--- src/rtl/phase_error_tdc.sv ---
// phase_error_tdc
// Counting phase-error TDC for a digital PLL. It measures the distance, in clk
// cycles, between rising edges of the reference and the divided DCO feedback,
// and reports which of the two came first. If one input edges twice before the
// other edges once, that is a cycle slip.
//
// Build option:
//   TDC_INPUT_SYNC_EN  - pass ref_in/fb_in through two-flop synchronizers before
//                        the sample register. Every edge arrives 2 cycles later;
//                        the measured magnitudes do not change.
//
// state    | meaning
// ---------+------------------------------------------------------------
// IDLE     | no measurement open; waiting for the first edge
// WAIT_FB  | reference edge seen; counting until the feedback edge
// WAIT_REF | feedback edge seen; counting until the reference edge

module phase_error_tdc #(
    parameter int inout_width = 8
) (
    input  logic                   clk,
    input  logic                   rstn,
    input  logic                   ref_in,
    input  logic                   fb_in,
    output logic [inout_width-1:0] tdc_out,
    output logic                   lead,
    output logic                   valid,
    output logic                   slip
);

    typedef enum logic [1:0] {
        IDLE     = 2'd0,
        WAIT_FB  = 2'd1,
        WAIT_REF = 2'd2
    } state_t;

    localparam logic [inout_width-1:0] cnt_max = '1;
    localparam logic [inout_width-1:0] cnt_one = inout_width'(1);

    logic ref_d, fb_d;

`ifdef TDC_INPUT_SYNC_EN
    // Three register stages up to ref_q/fb_q, so warm-up takes three clocks.
    localparam logic [1:0] warm_max = 2'd3;

    logic ref_s1, ref_s2, fb_s1, fb_s2;

    // Two-flop synchronizers for the asynchronous clock inputs
    always_ff @(posedge clk or negedge rstn) begin
        if (!rstn) begin
            ref_s1 <= 1'b0;
            ref_s2 <= 1'b0;
            fb_s1  <= 1'b0;
            fb_s2  <= 1'b0;
        end else begin
            ref_s1 <= ref_in;
            ref_s2 <= ref_s1;
            fb_s1  <= fb_in;
            fb_s2  <= fb_s1;
        end
    end

    assign ref_d = ref_s2;
    assign fb_d  = fb_s2;
`else
    localparam logic [1:0] warm_max = 2'd1;

    assign ref_d = ref_in;
    assign fb_d  = fb_in;
`endif

    logic       ref_q, fb_q, ref_prev, fb_prev;
    logic       ref_arm, fb_arm;
    logic [1:0] warm;
    logic       warm_done;
    logic       ref_edge, fb_edge;

    // The arm bits stop an input that is already high when reset is released
    // from looking like a rising edge. An input is armed only after a real
    // sample of 0 has been seen, which is possible once the pipeline holds
    // post-reset data (warm_done).
    assign warm_done = (warm == warm_max);
    assign ref_edge  = ref_q & ~ref_prev & ref_arm;
    assign fb_edge   = fb_q & ~fb_prev & fb_arm;

    // Sample register, edge history and arming
    always_ff @(posedge clk or negedge rstn) begin
        if (!rstn) begin
            ref_q    <= 1'b0;
            fb_q     <= 1'b0;
            ref_prev <= 1'b0;
            fb_prev  <= 1'b0;
            ref_arm  <= 1'b0;
            fb_arm   <= 1'b0;
            warm     <= 2'd0;
        end else begin
            ref_q    <= ref_d;
            fb_q     <= fb_d;
            ref_prev <= ref_q;
            fb_prev  <= fb_q;
            ref_arm  <= ref_arm | (warm_done & ~ref_q);
            fb_arm   <= fb_arm | (warm_done & ~fb_q);
            if (!warm_done) begin
                warm <= warm + 2'd1;
            end
        end
    end

    state_t                 state;
    logic [inout_width-1:0] cnt;
    logic [inout_width-1:0] cnt_nxt;

    // The counter saturates at cnt_max, so a very long gap reads as full scale.
    assign cnt_nxt = (cnt == cnt_max) ? cnt : cnt + cnt_one;

    // Measurement FSM with registered result, valid and slip outputs
    always_ff @(posedge clk or negedge rstn) begin
        if (!rstn) begin
            state   <= IDLE;
            cnt     <= '0;
            tdc_out <= '0;
            lead    <= 1'b0;
            valid   <= 1'b0;
            slip    <= 1'b0;
        end else begin
            valid <= 1'b0;
            slip  <= 1'b0;
            case (state)
                IDLE: begin
                    if (ref_edge && fb_edge) begin
                        tdc_out <= '0;
                        lead    <= 1'b0;
                        valid   <= 1'b1;
                    end else if (ref_edge) begin
                        state <= WAIT_FB;
                        cnt   <= cnt_one;
                    end else if (fb_edge) begin
                        state <= WAIT_REF;
                        cnt   <= cnt_one;
                    end
                end
                WAIT_FB: begin
                    // A closing edge wins over a coincident opening edge.
                    if (fb_edge) begin
                        tdc_out <= cnt;
                        lead    <= 1'b0;
                        valid   <= 1'b1;
                        state   <= IDLE;
                        cnt     <= '0;
                    end else if (ref_edge) begin
                        tdc_out <= cnt_max;
                        lead    <= 1'b0;
                        valid   <= 1'b1;
                        slip    <= 1'b1;
                        cnt     <= cnt_one;
                    end else begin
                        cnt <= cnt_nxt;
                    end
                end
                WAIT_REF: begin
                    if (ref_edge) begin
                        tdc_out <= cnt;
                        lead    <= 1'b1;
                        valid   <= 1'b1;
                        state   <= IDLE;
                        cnt     <= '0;
                    end else if (fb_edge) begin
                        tdc_out <= cnt_max;
                        lead    <= 1'b1;
                        valid   <= 1'b1;
                        slip    <= 1'b1;
                        cnt     <= cnt_one;
                    end else begin
                        cnt <= cnt_nxt;
                    end
                end
                default: begin
                    state <= IDLE;
                    cnt   <= '0;
                end
            endcase
        end
    end

endmodule

--- config.mk ---
export PLATFORM = ihp-sg13g2
export DESIGN_NAME = phase_error_tdc
export DESIGN_NICKNAME = d
export VERILOG_FILES = /design/src/rtl/phase_error_tdc.sv
export SDC_FILE = /design/constraint.sdc
export NUM_CORES = 1
export LEC_CHECK = 0
export BUFFER_PORTS_ARGS = -buffer_cell sg13g2_buf_2
export CAP_MARGIN = 40
export CORE_MARGIN = 22
export CORE_UTILIZATION = 25
export CTS_BUF_LIST = sg13g2_buf_4 sg13g2_buf_8 sg13g2_buf_16
export DETAILED_ROUTE_END_ITERATION = 7
export PLACE_DENSITY = 0.49
export SKIP_CTS_REPAIR_TIMING = 1
export SYNTH_ARGS = -nofsm -noshare
export SYNTH_HDL_FRONTEND = slang
export SYNTH_SLANG_ARGS = --single-unit
--- constraint.sdc ---
create_clock -name clk -period 1.82 [get_ports clk]
set_clock_uncertainty 0.2 [all_clocks]
set_input_delay 0.182 -clock clk [delete_from_list [all_inputs] [get_ports clk]]
set_output_delay 0.182 -clock clk [all_outputs]
set_load 0.01 [all_outputs]
# Word level (Yosys, flattened, before mapping)
# Index checks and enable logic that the tools add are counted.
dict set report op_classes {
  n_addsub 2
  n_eq_ne 11
  n_mux 36
  n_bitwise 12
  reduce_logical 6
}
# cell n
set ops {}
lappend ops {{$mux W8} 13}
lappend ops {{$pmux W8 S3} 2}
lappend ops {{$mux W1} 12}
lappend ops {{$mux W2} 5}
lappend ops {{$ne A3 B3 Y1 const B} 3}
lappend ops {{$add A8 B1 Y8 const B} 1}
lappend ops {{$eq A8 B8 Y1 const B} 1}
lappend ops {{$ne A2 B2 Y1 const B} 4}
lappend ops {{$reduce_and A4 Y1} 2}
lappend ops {{$and A1 B1 Y1} 6}
lappend ops {{$pmux W1 S3} 2}
lappend ops {{$pmux W2 S3} 1}
lappend ops {{$eq A2 B1 Y1 const B} 2}
lappend ops {{$not A1 Y1} 4}
lappend ops {{$reduce_bool A3 Y1} 1}
lappend ops {{$add A2 B1 Y2 const B} 1}
lappend ops {{$eq A2 B2 Y1 const B} 1}
lappend ops {{$logic_not A2 Y1} 1}
lappend ops {{$or A1 B1 Y1} 2}
lappend ops {{$pmux W1 S2} 1}
lappend ops {{$reduce_and A2 Y1} 1}
lappend ops {{$logic_and A1 B1 Y1} 1}
dict set report word_totals {
  register_bits 29
  in_bits 4
}

# Logic depth before layout (Yosys ltp)
dict set report depth {
  word_depth 7
  mapped_depth 6
}

# Worst setup path before layout
# No wires, ideal clock.
dict set report synth_path {
  path_type {flip-flop to flip-flop}
  startpoint {register fb_q}
  endpoint {register cnt[6]}
  setup_time_ns 0.139
  t_arrival_ns 0.806
  required_ns 1.481
  path_slack_ns 0.675
  stages_incl_launch_ff 6
  synth_period_minus_slack_ns 1.145
  cell_sequence {dfrbpq_1 nand3b_1 buf_8 xnor2_1 nand2_2 a221oi_1}
}
dict set report synth_via {
  elab_chain_cells 5
  word_cells_on_any_way 10
  cone_classes {eq/ne (2); mux (4); bitwise (2); reduce/logical (2)}
}
# item line_no
set synth_rtl {}
lappend synth_rtl {{start: declaration} 72} ;# logic ref_q, fb_q, ref_prev, fb_prev;
lappend synth_rtl {{start signal: assignment} 90} ;# fb_q <= 1'b0;
lappend synth_rtl {{start signal: assignment} 98} ;# fb_q <= fb_d;
lappend synth_rtl {{$and A1 B1 Y1 (*) (2 in a row)} 84} ;# assign fb_edge = fb_q & ~fb_prev & fb_arm;
lappend synth_rtl {{$mux W8 or $logic_and A1 B1 Y1 (tied branches)} {167, 130}}
lappend synth_rtl {{$mux W8 or $ne A2 B2 Y1 (tied branches)} --}
lappend synth_rtl {{$pmux W8 S3 or $reduce_and A2 Y1 (tied branches)} --}
lappend synth_rtl {{end signal: assignment} 136} ;# cnt <= cnt_one;
lappend synth_rtl {{end signal: assignment} 172} ;# cnt <= cnt_one;
lappend synth_rtl {{end signal: assignment} 174} ;# cnt <= cnt_nxt;
lappend synth_rtl {{end: declaration} 110} ;# logic [inout_width-1:0] cnt;
# Mark *: on every way between the ends. The rest lies on a longest branch, timed or not.
# A chain may end at the register's enable or synchronous reset.

# Worst setup path in the final report
dict set report layout_path {
  startpoint {register ref_q}
  endpoint {register tdc_out[2]}
}
dict set report layout_via {
  elab_chain_cells 5
  word_cells_on_any_way 9
  cone_classes {eq/ne (3); mux (2); bitwise (2); reduce/logical (2)}
}
# item line_no
set layout_rtl {}
lappend layout_rtl {{start: declaration} 72}
lappend layout_rtl {{start signal: assignment} 97} ;# ref_q <= ref_d;
lappend layout_rtl {{$and A1 B1 Y1 (*) (2 in a row)} 83} ;# assign ref_edge = ref_q & ~ref_prev & ref_arm;
lappend layout_rtl {{$logic_and A1 B1 Y1} 130} ;# if (ref_edge && fb_edge) begin
lappend layout_rtl {{$ne A2 B2 Y1 (no line)} --}
lappend layout_rtl {{$reduce_and A4 Y1 (no line)} --}
lappend layout_rtl {{end signal: assignment} 145} ;# tdc_out <= cnt;
lappend layout_rtl {{end signal: assignment} 151} ;# tdc_out <= cnt_max;
lappend layout_rtl {{end signal: assignment} 162} ;# tdc_out <= cnt;
lappend layout_rtl {{end: declaration} 25} ;# output logic [inout_width-1:0] tdc_out,
# Marks and branches as above.

==> results.md <==
* Unrepaired setup endpoints after global routing: false
* Final Cycle Share at about three quarters
* Reg clk slew, reported paths at ~0.040 ns
* CTS sink count at 29
* DP Cell Count at ~200
* Fin. max-slew vios at 0
* Critical Path RT at around 1.7 ns
* Placed Area at 3050 um2
* 1st-iter DRT viols at between 40 and 50
* Worst-margin pin slew at between 0.2 and 0.3 ns
* Final setup fails at 0
* Cts bufs inserted at 9
* Num ports at 15
* IO Port Bufs at 14
* RR Startpoint: ref_q
* Area leader, netlist: dfrbpq_1
* Vias in the first global route at roughly 1500
* Critical path fanouts, max at 7
* WHS Path Cells at 0
* CTS tree: built
* Total GRT Usage at 3.39%
* Vias per cell at around 6.2
* Largest net degree at the start of global routing at 9
* Post-synth top flop: dfrbpq_1
* Cell with the most instances after synthesis: dfrbpq_1
* R2R Setup Slk at approximately 0.42 ns
* Post-DRT Antenna Nets at 0
* Vias at around 1400
* Hold_sp: ref_q
* Std cell rows at 28
* Antenna Cells at 0
* R2R depth at 5
* Cell Area, Synth at approximately 2900 um2
* Setup_tns at 0 ns
* Register area share after synthesis at just under 50%
* Drt pass-1 iters at 4
* Min-Delay Path Class: reg -> reg
* H-tree levels at 3
* Total core area at around 11000 um2
* Nets at approximately 220
* Max-fanout violation count at 0
* Initial antenna violation count at 0
* Die area at about 23000 um2
* Post-synth top area share at 48.8%
* First-pass GRT wire length at approximately 8800 um
* Initial core utilization at 25.6%
* Layout cell share with drive strength beyond 1 at between 10% and 20%
* Cell area after layout at ~3200 um2
* Hpwl dp at a little over 4000 um
* Post-synth top cells: 29 x dfrbpq_1, 23 x o21ai_1, 20 x inv_1
* Setup ws final at around 0.42 ns
* Clock latency on the worst-skew pair at approximately 0.23 ns
* Post-Syn Nets at around 190
* Pwr Density at ~530 nW/um2
* Synth top area cells: dfrbpq_1 49%, a221oi_1 9.0%, o21ai_1 7.2%
* Worst setup EP type: register
* Total wire length at between 5000 and 6000 um
* Fmax achieved at a little over 700 MHz
* Total grt overflow at 0
* CTS root buffer: buf_4
* Wirelength per Cell at ~24 um
* Tap cells at 0
* Warnings, synthesis at 1
* #FFs+latches synth at 29
* Maximum VDD drop at between 0.003 and 0.004 V
* Slew Limit Headroom at roughly 89%
* Final hold violation count at 0
* Tot Pwr at between 1.5 and 2 mW
* Die height at 152 um
* Worst Setup SP: ref_q
* Clock buffer depth at 2
* Pre-CTS setup slack at roughly 0.41 ns
* Cell variety after synth at 29
* Setup CP Type: reg -> reg
* Syn avg cell area at ~16 um2
* Non-filler cells in the finished layout at around 220
* Cells after Synth at roughly 180
* Critical Path AT at 1.29 ns
* Area Growth Syn to Fin at 11.4%
* Die extent in x at approximately 150 um
* RePlAce Congestion at 0.473
* Startpoint types: register
* Static leakage at 517 nW
* Post-layout minimum cycle time at around 1.4 ns
* Status: finished, final reports clean
* Drc violations at 0
* Max Cap Viol at 0
-- cells by family (layout without fill, tap and decap cells) --
logic type	after synthesis	after routing	share of synthesized area (%)
flops	29	29	48.8
compound gates	53	53	20.3
simple gates	65	65	20.7
buf+inv	35	72	9.23
xor+xnor	2	2	0.998
-- state kept, by name, summed over array words and instances, names as in the netlist --
name / flops
valid: 1
cnt: 8
fb_prev: 1
warm: 2
fb_q: 1
ref_prev: 1
tdc_out: 8
state: 2
ref_q: 1
lead: 1
ref_arm: 1
slip: 1
fb_arm: 1
-- worst paths after layout --
| check | endpoint |
|---|---|
| min in group asynchronous | tdc_out[0] |
| worst min register to register | ref_prev |
| worst max register to register | tdc_out[2] |
| worst min-delay path | ref_prev |
| max in group asynchronous | cnt[5] |
| worst max-delay path | tdc_out[2] |
-- worst max-delay path, stage by stage, from the launching register on --
cell and delay, ns:
dfrbpq_1 0.19, nand3b_1 0.25, or2_1 0.23, buf_1 0.16, a221oi_1 0.17, a221oi_1 0.06
-- where the power goes --
group	total (mW)	internal, mW	switching [mW]
clock network	0.346	0.185	0.160
logic	0.345	0.144	0.201
registers	1.04	0.983	0.0582
-- routing by layer --
layer | global-route usage (%) | wire length, um
Metal5 | 0 | 0
Metal2 | 8.16 | 2860
Metal3 | 5.67 | 2450
Metal4 | 0 | 82
-- placed cells by master (no fill, tap or decap), types with 2 or more instances in the layout --
| master | count |
|---|---|
| buf_2 | 15 |
| buf_1 | 21 |
| nand2b_1 | 9 |
| and2_1 | 5 |
| nand2_1 | 6 |
| nor3_1 | 3 |
| or2_1 | 3 |
| a21oi_1 | 7 |
| buf_4 | 9 |
| a221oi_1 | 18 |
| nand3_1 | 6 |
| nor2_1 | 16 |
| inv_1 | 23 |
| nand3b_1 | 9 |
| o21ai_1 | 23 |
| dlygate4sd3_1 | 3 |
| dfrbpq_1 | 29 |
| nand4_1 | 2 |
| a22oi_1 | 4 |
-- through the flow --
step	hold slack, ns	util [%]
5_1_grt	0.0257	28.5
6_report	0.0239	28.5
3_5_place_dp	0.0161	26.8
3_3_place_gp	0.00787	26.8
4_1_cts	-0.162	28.1
2_1_floorplan	0.00419	-
-- area by class of cell --
type | instances | area (um2)
clock buffers | 9 | 131
clock inverters | 3 | 16.3
fillers | 789 | 8140
inverters | 21 | 116
multi-input cells | 120 | 1220
flip-flops and latches | 29 | 1420
repair buffers | 39 | 337
Note: power is estimated with default switching activity, not from simulation.
